## src/rtl/vector_comparison_arbiter.sv

```systemverilog
// Two-requester round-robin front end for a vector comparison unit.
// One request is issued per cycle into a single registered result slot.
package vcomp_pkg;
  typedef logic [31:0] vector_t;
  typedef enum logic [1:0] {BIT32 = 2'd0, BIT16 = 2'd1, BIT8 = 2'd2, BIT_RSVD = 2'd3} esize_t;
  typedef enum logic [2:0] {EQL, NEQ, LTH, LEQ, GTH, GEQ, MAX, MIN} vcomp_operation_t;
  typedef struct packed {
    vector_t          a;
    vector_t          b;
    esize_t           esize;
    vcomp_operation_t op;
    logic             sgn;
  } vreq_t;
endpackage

module vector_comparison_arbiter
  import vcomp_pkg::*;
#(
  parameter int TAG_WIDTH = 4
) (
  input  logic                 clk_i,
  input  logic                 rst_i,
  input  logic                 req0_valid_i,
  output logic                 req0_ready_o,
  input  vector_t              req0_operand_A_i,
  input  vector_t              req0_operand_B_i,
  input  esize_t               req0_esize_i,
  input  vcomp_operation_t     req0_operation_i,
  input  logic                 req0_signed_i,
  input  logic [TAG_WIDTH-1:0] req0_tag_i,
  input  logic                 req1_valid_i,
  output logic                 req1_ready_o,
  input  vector_t              req1_operand_A_i,
  input  vector_t              req1_operand_B_i,
  input  esize_t               req1_esize_i,
  input  vcomp_operation_t     req1_operation_i,
  input  logic                 req1_signed_i,
  input  logic [TAG_WIDTH-1:0] req1_tag_i,
  output vector_t              unit_operand_A_o,
  output vector_t              unit_operand_B_o,
  output esize_t               unit_element_size_o,
  output vcomp_operation_t     unit_operation_o,
  output logic                 unit_signed_o,
  output logic                 unit_data_valid_o,
  input  vector_t              unit_result_i,
  input  logic                 unit_data_valid_i,
  output vector_t              result_o,
  output logic [TAG_WIDTH-1:0] result_tag_o,
  output logic                 result_source_o,
  output logic                 result_illegal_o,
  output logic                 result_valid_o,
  input  logic                 result_ready_i,
  input  logic                 flush_i
);

  vreq_t                w_req [2];
  logic [TAG_WIDTH-1:0] w_tag [2];
  logic [1:0]           w_valid;
  vreq_t                w_gnt;
  logic                 w_slot_free, w_grant, w_sel, w_ok;

  logic                 r_ptr;
  vector_t              r_result;
  logic [TAG_WIDTH-1:0] r_tag;
  logic                 r_source, r_illegal, r_valid;

  always_comb begin
    w_req[0] = '{a: req0_operand_A_i, b: req0_operand_B_i, esize: req0_esize_i,
                 op: req0_operation_i, sgn: req0_signed_i};
    w_req[1] = '{a: req1_operand_A_i, b: req1_operand_B_i, esize: req1_esize_i,
                 op: req1_operation_i, sgn: req1_signed_i};
    w_tag[0] = req0_tag_i;
    w_tag[1] = req1_tag_i;
    w_valid  = {req1_valid_i, req0_valid_i};
  end

  // The pointer only matters on contention; a lone requester always wins.
  always_comb begin
    w_slot_free = !r_valid || result_ready_i;
    w_grant     = !rst_i && w_slot_free && !flush_i && (|w_valid);
    w_sel       = (&w_valid) ? r_ptr : w_valid[1];
    w_gnt       = w_grant ? w_req[w_sel] : '0;
    w_ok        = unit_data_valid_i && (w_gnt.esize == BIT16 || w_gnt.esize == BIT8);
  end

  assign req0_ready_o        = w_grant && !w_sel;
  assign req1_ready_o        = w_grant && w_sel;
  assign unit_operand_A_o    = w_gnt.a;
  assign unit_operand_B_o    = w_gnt.b;
  assign unit_element_size_o = w_gnt.esize;
  assign unit_operation_o    = w_gnt.op;
  assign unit_signed_o       = w_gnt.sgn;
  assign unit_data_valid_o   = w_grant;

  always_ff @(posedge clk_i or posedge rst_i) begin
    if (rst_i) begin
      r_ptr     <= 1'b0;
      r_result  <= '0;
      r_tag     <= '0;
      r_source  <= 1'b0;
      r_illegal <= 1'b0;
      r_valid   <= 1'b0;
    end else if (flush_i) begin
      r_valid   <= 1'b0;
    end else if (w_grant) begin
      r_ptr     <= !w_sel;
      r_result  <= w_ok ? unit_result_i : '0;
      r_tag     <= w_tag[w_sel];
      r_source  <= w_sel;
      r_illegal <= !w_ok;
      r_valid   <= 1'b1;
    end else if (r_valid && result_ready_i) begin
      r_valid   <= 1'b0;
    end
  end

  assign result_o         = r_result;
  assign result_tag_o     = r_tag;
  assign result_source_o  = r_source;
  assign result_illegal_o = r_illegal;
  assign result_valid_o   = r_valid;

endmodule

```

## config.mk

```make
export PLATFORM = ihp-sg13g2
export DESIGN_NAME = vector_comparison_arbiter
export DESIGN_NICKNAME = d
export VERILOG_FILES = /design/src/rtl/vector_comparison_arbiter.sv
export SDC_FILE = /design/constraint.sdc
export NUM_CORES = 1
export LEC_CHECK = 0
export ABC_AREA = 1
export ABC_CLOCK_PERIOD_IN_PS = 2040
export BUFFER_PORTS_ARGS = -buffer_cell sg13g2_buf_4
export CAP_MARGIN = 20
export CORE_AREA = 20 20 130 133
export DETAILED_ROUTE_END_ITERATION = 12
export DIE_AREA = 0 0 150 153
export PLACE_DENSITY = 0.86
export SLEW_MARGIN = 10
export SYNTH_ARGS = -nofsm -noshare
export SYNTH_HDL_FRONTEND = slang
export SYNTH_SLANG_ARGS = --single-unit
export TNS_END_PERCENT = 1
```

## constraint.sdc

```tcl
create_clock -name clk_i -period 2.04 [get_ports clk_i]
set_input_delay 0.408 -clock clk_i [delete_from_list [all_inputs] [get_ports clk_i]]
set_output_delay 0.408 -clock clk_i [all_outputs]
set_load 0.01 [all_outputs]
```

==> flow_summary.ini, run 1 <==
[worst_setup_path]
critPathLaunchType = primary input
crit_path_top_delay_cell = sg13g2_buf_1
regToRegEndpoint = result_o[22]$_DFFE_PP0P_
worstRegToRegCells = 12
timing.setup.critical_path_class = in -> out
list_of_cells_traversed_by_the_critical_path = buf_4 -> inv_1 -> a21oi_2 -> inv_1 -> nor2_2 -> buf_1 -> buf_1 -> nand2_1 -> o21ai_1 -> buf_4
slowest_delay_ps = 200
critical_path_required_ps = 1630
worst_path_dominant_cell_family = buffers and inverters
r2r_setup_slack_ps = 530
setup.worst_path.end_class = output pin
critPathBufInv = 6
critPathArrivalTime_ps = 1520
timing.critical_path.fanout_max = 8
regToRegStartpoint = result_valid_o$_DFFE_PP0P_

[sta]
slew-limit-headroom_pct = 91.4
whs_ps = 296
finalWorstPathRequiredPeriod_ps = 1930
fanout_violations = 0
fmax_mhz = 519
number_of_hold_violations_in_the_final_report = 0
final.period_utilization_pct = 94.5
setup_repair_after_global_routing_missed_its_margin = no
final_max_slew_viol_count = 0
fin_setup_tns_ps = 0
finalSetupViolCount = 0
fin_worst_skew_ps = 2.97
worst_slew_pin_slew_ps = 215

[cts]
cts_max_level = 3
num_clock_sinks = 40
clockRootBuffer = sg13g2_buf_4
number_of_buffers_on_the_longest_clock_path = 2
clock_tree_from_tritoncts = done
cts_buffers = 9
clkLatencyLatePin_ps = 220
clk_transition_reported_paths_ps = 40

[grt]
first_global_vias = 4065
antenna_found_initial = 0
grt_first_pass_wirelength_um = 32400
gr-usage-all-layers_pct = 13.2
grt_overflow_total = 0
grt_start_max_net_pins = 9

[drt]
postRouteWirelength_um = 22500
drt_pass1_iterations = 5
routedLengthmetal2_um = 10300
route.detailed.vias_per_inst = 5.06
dr_wl_metal3_um = 10900
highest-signal-layer = Metal5
dr_wl_metal4_um = 1110
post-route-drc-count = 0
detail_route.iter0.violations = 201
routed_wire_length_per_instance_um = 30.0
postRouteAntennaNets = 0
route.vias.total = 3802

[logic_synthesis]
postSynthCellCount = 422
syn_nets = 609
mappedNetlistArea_sq_um = 4910
postSynthAreaPerCell_sq_um = 11.6
synth.ff_latch_count = 40
synth_cell_type_count = 17
synth_warnings = 1
yosysSeqAreaShare_pct = 39.9

[power_and_ir_drop]
internal-power_mw = 1.84
total_leakage_power_nw = 265
power_switching_share_pct = 21.8
p_seq_share_pct = 54.8
p_sw_mw = 0.513
max-vdd-ir-drop_mv = 6.18
pwr-share-clk_pct = 14.0
combinationalPowerShare_pct = 31.2
p_per_area_nw_per_um2 = 248

[cells_and_area]
final_layout_size_suffix_gt1_share_pct = 42.4
final.fill_count = 504
synthToLayoutAreaGrowth_pct = 92.9
multiInputGateArea_sq_um = 2270
leading_cell_types_in_the_layout_fill_and_taps_excluded = 307 x sg13g2_buf_4, 152 x sg13g2_nand2_1, 78 x sg13g2_inv_1
regArea_sq_um = 1960
mostFrequentLayoutCell = sg13g2_buf_4
diodes = 0
design.final.nets = 941

[placement]
number_of_i_o_port_buffers = 298
place.gp.congestion = 0.687
hpwl_um = 20600

[floorplan]
placement_rows = 29
initial_utilization_pct = 41.0
die_y_um = 153
core_sq_um = 12000
floorplan.tapcells = 0
floorplan.die_area_sq_um = 23000
io_pins = 299
dieWidth_um = 150

[worst_hold_path]
hold_path.class = reg -> reg
hold_path.startpoint = result_o[17]$_DFFE_PP0P_
hold_path_depth = 2
hold_end = result_o[17]$_DFFE_PP0P_

[status]
result_of_the_run = complete, no violations

[job]
maxCapViolCount = 0
synthesized netlist by cell type:
library cell       n  area share [%]
sg13g2_a21o_1      1            0.26
sg13g2_a21oi_2     2            0.59
sg13g2_buf_1      18             2.7
sg13g2_buf_2       5            0.92
sg13g2_buf_4       1            0.30
sg13g2_buf_8       3             1.4
sg13g2_dfrbpq_1   40              40
sg13g2_inv_1      78             8.6
sg13g2_nand2_1   152              22
sg13g2_nand2_2     3            0.66
sg13g2_nand3_1    42             7.8
sg13g2_nor2_1      1            0.15
sg13g2_nor2_2      1            0.22
sg13g2_nor2b_1     1            0.18
sg13g2_nor2b_2     3            0.78
sg13g2_nor3_1      1            0.18
sg13g2_o21ai_1    70              13
cell families after synthesis:
group | after synthesis | share of synthesized area (%)
compound gates | 73 | 13.8
buf+inv | 105 | 14.0
flops | 40 | 39.9
simple gates | 204 | 32.4
layout make-up:
| cell class | instances | area share [%] |
|---|---|---|
| sequential | 40 | 20.7 |
| clock buffer | 9 | 1.38 |
| inverter | 78 | 4.48 |
| timing repair buffer | 348 | 49.5 |
| multi-input combinational | 277 | 24.0 |
sequential cells by signal (all words and copies together), names as in the netlist:
name,flops
result_illegal_o,1
result_valid_o,1
result_o,32
result_source_o,1
r_ptr,1
result_tag_o,4
worst max-delay path by stage:
| stage | from | endpoint | slack, ps | depth (start not counted) |
|---|---|---|---|---|
| final | req1_valid_i | unit_operand_B_o[0] | 110 | 10 |
| after detailed placement | req1_valid_i | unit_operand_B_o[0] | 30 | 10 |
| after floorplan | flush_i | unit_operand_A_o[22] | 450 | 8 |
| after CTS | req1_valid_i | unit_operand_B_o[0] | 30 | 10 |
| after global routing | req1_valid_i | unit_operand_A_o[29] | 0.7 | 10 |
| after global placement | req1_valid_i | unit_operand_A_o[3] | 130 | 10 |
power by group through the flow:
| stage | Sequential, mW | Clock [mW] | Combinational [mW] |
|---|---|---|---|
| 2_1_floorplan | 1.32 | 0 | 0.198 |
| 3_3_place_gp | 1.30 | 0 | 0.717 |
| 3_5_place_dp | 1.30 | 0 | 0.735 |
| 4_1_cts | 1.29 | 0.339 | 0.740 |
| 5_1_grt | 1.30 | 0.370 | 0.790 |
| 6_report | 1.29 | 0.329 | 0.735 |
routing by layer:
layer	GRT usage [%]	vias to the layer above
Metal2	29.0	1700
Metal3	22.7	101
Metal4	1.44	14
Metal1	-	1987
Metal5	0.491	-
stage by stage:
step | setup slack (ps) | total power, mW | std cells | instance area, sq um | utilization, %
final | 113 | 2.35 | 752 | 9480 | 79.0
after global routing | 0.704 | 2.46 | 752 | 9480 | 79.0
after CTS | 28.9 | 2.37 | 752 | 9470 | 79.0
after detailed placement | 34.1 | 2.04 | 743 | 9340 | 77.9
after global placement | 131 | 2.01 | 743 | 9340 | 77.9
after floorplan | 451 | 1.52 | 422 | 4910 | -
tightest hold or removal path, delay by kind of cell, from the launching register on:
family / cells / cell delay, ps
flops: 1 / 180
simple gates: 2 / 80
timing repair:
item / 4_1_cts / 5_1_grt
setup buffers: 0 / 0
gates resized for setup: 0 / 1
endpoints found under the setup margin: 0 / 36
hold buffers: 0 / 0
No activity file was read; power rests on OpenSTA's default activity.
==> run 2, diff against run 1 <==
- CORE_AREA: 20 20 130 133 -> 20 20 149 152
- DIE_AREA: 0 0 150 153 -> 0 0 169 172
- PLACE_DENSITY: 0.86 -> 0.65
==> flow_summary.ini, run 2 (synthesized netlist as in run 1, its figures left out) <==
[drt]
postRouteWirelength_um = 21200
routed_wire_length_per_instance_um = 28.4
route.vias.total = 3586
detail_route.iter0.violations = 120
drt_pass1_iterations = 4
post-route-drc-count = 0
postRouteAntennaNets = 0
route.detailed.vias_per_inst = 4.80

[grt]
grt_start_max_net_pins = 9
gr-usage-all-layers_pct = 9.85
antenna_found_initial = 0
grt_overflow_total = 0
first_global_vias = 3941
grt_first_pass_wirelength_um = 30700

[cts]
clock_tree_from_tritoncts = done
clockRootBuffer = sg13g2_buf_4
postCtsHoldBufs = 0
clkLatencyLatePin_ps = 220
clk_transition_reported_paths_ps = 40
number_of_buffers_on_the_longest_clock_path = 2
cts_buffers = 9
cts_max_level = 3
cts.repair_timing.setup_buffer_count = 0
ctsResizeCount = 0
num_clock_sinks = 40

[sta]
final_max_slew_viol_count = 0
fin_setup_tns_ps = 0
slew-limit-headroom_pct = 90.9
fanout_violations = 0
setup_repair_after_global_routing_missed_its_margin = no
finalWorstPathRequiredPeriod_ps = 1870
fin_worst_skew_ps = 4.26
number_of_hold_violations_in_the_final_report = 0
finalSetupViolCount = 0
fmax_mhz = 536
whs_ps = 298
worst_slew_pin_slew_ps = 228
final.period_utilization_pct = 91.5

[worst_setup_path]
timing.setup.critical_path_class = in -> out
worst_path_dominant_cell_family = buffers and inverters
critPathBufInv = 7
timing.critical_path.fanout_max = 8
crit_path_top_delay_cell = sg13g2_buf_1
critPathLaunchType = primary input
critPathArrivalTime_ps = 1460
slowest_delay_ps = 170
setup.worst_path.end_class = output pin
list_of_cells_traversed_by_the_critical_path = buf_4 -> inv_1 -> a21oi_2 -> inv_1 -> nor2_1 -> buf_2 -> buf_2 -> buf_1 -> nand2_1 -> o21ai_1 -> buf_4
critical_path_required_ps = 1630

[cells_and_area]
leading_cell_types_in_the_layout_fill_and_taps_excluded = 307 x sg13g2_buf_4, 152 x sg13g2_nand2_1, 78 x sg13g2_inv_1
design.final.nets = 936
largest_reg_flops = 32
final_layout_size_suffix_gt1_share_pct = 43.1
synthToLayoutAreaGrowth_pct = 92.2
mostFrequentLayoutCell = sg13g2_buf_4
diodes = 0

[placement]
number_of_i_o_port_buffers = 298
place.gp.congestion = 0.672
hpwl_um = 19400

[floorplan]
floorplan.tapcells = 0
io_pins = 299
floorplan.die_area_sq_um = 29100
dieWidth_um = 169
initial_utilization_pct = 29.7
die_y_um = 172
core_sq_um = 16500
placement_rows = 34

[power_and_ir_drop]
p_per_area_nw_per_um2 = 247
p_seq_share_pct = 55.2
power_switching_share_pct = 21.3
p_sw_mw = 0.498
internal-power_mw = 1.84
total_leakage_power_nw = 532
pwr-share-clk_pct = 13.8
combinationalPowerShare_pct = 31.0
max-vdd-ir-drop_mv = 8.53

[job]
maxCapViolCount = 0

[worst_hold_path]
hold_path.class = reg -> reg

[status]
result_of_the_run = complete, no violations
[run 2: through the flow]
stage / worst slack [ps] / instance area (sq um) / util (%) / instances / power [mW]
after detailed placement: 153 / 9320 / 56.3 / 738 / 2.03
after CTS: 151 / 9450 / 57.1 / 747 / 2.36
after global placement: 211 / 9320 / 56.3 / 738 / 2.02
final: 174 / 9450 / 57.1 / 747 / 2.34
after floorplan: 451 / 4910 / - / 422 / 1.52
after global routing: 35.9 / 9450 / 57.1 / 747 / 2.44
[run 2: worst paths after layout]
kind                                             from                  endpoint  slack, ps  cells past startpoint
max                                      req1_valid_i      unit_operand_A_o[31]        170                     11
min                          result_o[26]$_DFFE_PP0P_  result_o[26]$_DFFE_PP0P_        300                      2
max reg2reg                result_valid_o$_DFFE_PP0P_   result_o[0]$_DFFE_PP0P_        660                     11
min reg2reg                  result_o[26]$_DFFE_PP0P_  result_o[26]$_DFFE_PP0P_        300                      2
max in group asynchronous                       rst_i   result_o[2]$_DFFE_PP0P_       1100                      4
min in group asynchronous                       rst_i  result_o[16]$_DFFE_PP0P_        540                      2
[run 2: area by class of cell]
type	instances	area, sq um
Clock buffer	9	131
Fill cell	941	7090
Inverter	78	425
Multi-Input combinational cell	277	2270
Sequential cell	40	1960
Timing Repair Buffer	343	4660
[run 2: power by group through the flow]
stage	clock [mW]	combinational, mW	sequential [mW]
2_1_floorplan	0	0.198	1.32
3_3_place_gp	0	0.724	1.30
3_5_place_dp	0	0.730	1.30
4_1_cts	0.336	0.734	1.29
5_1_grt	0.361	0.785	1.30
6_report	0.323	0.725	1.29
[run 2: worst register-to-register path, delay by kind of cell (launching register included)]
kind | cells | stage delay, ps
compound gates | 1 | 160
flops | 1 | 200
buf+inv | 3 | 420
simple gates | 7 | 500
[run 2: metal layers]
layer	track usage (%)	up-vias	routed length, um
Metal3	16.8	32	10200
Metal1	-	1982	-
Metal2	23.3	1572	10800
Metal5	0	-	0
Metal4	0.113	0	186
==> run 3, diff against run 2 <==
- REMOVE_ABC_BUFFERS: not set -> 1
==> flow_summary.ini, run 3 (synthesized netlist as in run 1, its figures left out) <==
[floorplan]
die_y_um = 172
dieWidth_um = 169
placement_rows = 34
io_pins = 299
initial_utilization_pct = 29.7
floorplan.die_area_sq_um = 29100
floorplan.tapcells = 0
core_sq_um = 16500

[grt]
grt_start_max_net_pins = 9
gr-usage-all-layers_pct = 10.7
grt_overflow_total = 0
antenna_found_initial = 0
grt_first_pass_wirelength_um = 32600
first_global_vias = 4090

[sta]
fanout_violations = 0
slew-limit-headroom_pct = 90.8
fin_worst_skew_ps = 2.57
fin_setup_tns_ps = 0
setup_repair_after_global_routing_missed_its_margin = no
finalSetupViolCount = 0
fmax_mhz = 536
number_of_hold_violations_in_the_final_report = 0
final_max_slew_viol_count = 0
final.period_utilization_pct = 91.5
worst_slew_pin_slew_ps = 230
finalWorstPathRequiredPeriod_ps = 1870

[worst_setup_path]
slowest_delay_ps = 140
timing.setup.critical_path_class = in -> out
regToRegStartpoint = result_valid_o$_DFFE_PP0P_
critPathLaunchType = primary input
list_of_cells_traversed_by_the_critical_path = buf_4 -> inv_1 -> a21oi_2 -> inv_1 -> nor2_1 -> buf_8 -> buf_2 -> buf_1 -> nand2_1 -> o21ai_1 -> buf_4
setup.worst_path.end_class = output pin
r2r_setup_slack_ps = 670
critical_path_required_ps = 1630
setup.worst_path.start = req1_valid_i
critPathArrivalTime_ps = 1460
timing.critical_path.fanout_max = 8
crit_path_top_delay_cell = sg13g2_buf_1

[worst_hold_path]
hold_path.class = reg -> reg
hold_path.startpoint = result_o[17]$_DFFE_PP0P_

[cells_and_area]
multiInputGateArea_sq_um = 2270
leading_cell_types_in_the_layout_fill_and_taps_excluded = 308 x sg13g2_buf_4, 151 x sg13g2_nand2_1, 78 x sg13g2_inv_1
finalCoreUtilization_pct = 57.6
synthToLayoutAreaGrowth_pct = 93.8
final_layout_size_suffix_gt1_share_pct = 43.0
diodes = 0
final.fill_count = 924
design.final.nets = 943
largest_reg_flops = 32
mostFrequentLayoutCell = sg13g2_buf_4
regArea_sq_um = 1960

[cts]
num_clock_sinks = 40
cts_max_level = 3
clock_tree_from_tritoncts = done
clk_transition_reported_paths_ps = 40
cts_buffers = 9
clockRootBuffer = sg13g2_buf_4
clkLatencyLatePin_ps = 230
postCtsHoldBufs = 0
number_of_buffers_on_the_longest_clock_path = 2

[power_and_ir_drop]
total_leakage_power_nw = 534
p_per_area_nw_per_um2 = 248
max-vdd-ir-drop_mv = 12.2

[drt]
dr_wl_metal4_um = 210
dr_wl_metal3_um = 13800
post-route-drc-count = 0
routed_wire_length_per_instance_um = 30.7
routedLengthmetal2_um = 9160
postRouteWirelength_um = 23200
route.detailed.vias_per_inst = 4.90
drt_pass1_iterations = 4
detail_route.iter0.violations = 142
route.vias.total = 3697
postRouteAntennaNets = 0

[placement]
hpwl_um = 21200
number_of_i_o_port_buffers = 298
place.gp.congestion = 0.733

[status]
result_of_the_run = complete, no violations

[job]
maxCapViolCount = 0
run 3: changes by cell type in the layout (fill, tap and decap cells not counted):
cell	previous run	this run
sg13g2_buf_1	39	45
sg13g2_nand2_2	3	4
sg13g2_buf_2	6	5
sg13g2_buf_8	0	1
sg13g2_nand2_1	152	151
sg13g2_buf_4	307	308
run 3: timing repair:
item / CTS / global route
resized for setup: 0 / 1
setup buffers: 0 / 0
setup endpoints to repair: 0 / 1
run 3: critical path: cells and delay by family:
| family | cells | cell delay, ps |
|---|---|---|
| simple gates | 2 | 200 |
| buf+inv | 7 | 680 |
| compound gates | 2 | 160 |
run 3: final timing paths:
| check | end | cells past startpoint |
|---|---|---|
| worst min-delay path | result_o[17]$_DFFE_PP0P_ | 2 |
| worst min register to register | result_o[17]$_DFFE_PP0P_ | 2 |
| worst max-delay path | unit_operation_o[0] | 11 |
| max in group asynchronous | result_o[17]$_DFFE_PP0P_ | 4 |
| min in group asynchronous | result_o[15]$_DFFE_PP0P_ | 2 |
| worst max register to register | result_o[14]$_DFFE_PP0P_ | 11 |
run 3: final cells by class:
cell class              instances  area share, %
repair buffers                350           49.7
clock buffers                   9           1.37
inverters                      78           4.46
flip-flops and latches         40           20.6
multi-input cells             277           23.9
run 3: stage by stage:
stage / setup WS, ps / power, mW / hold slack (ps) / cells / cell area [sq um]
after detailed placement: 120 / 2.04 / 287 / 745 / 9390
after global placement: 187 / 2.04 / 285 / 745 / 9390
after floorplan: -602 / 1.50 / 294 / 395 / 4650
after CTS: 114 / 2.38 / 302 / 754 / 9520
after global routing: 64.2 / 2.46 / 317 / 754 / 9520
final: 173 / 2.36 / 298 / 754 / 9520
run 3: per-layer routing:
layer   GRT usage, %  share of wire [%]
Metal3          21.8                 60
Metal5             0                  0
Metal2          20.7                 40
Metal4             0               0.91
run 3: power breakdown:
group	internal [mW]	switching (mW)	total, mW
clock network	0.162	0.170	0.332
logic	0.440	0.297	0.737
registers	1.24	0.0491	1.29
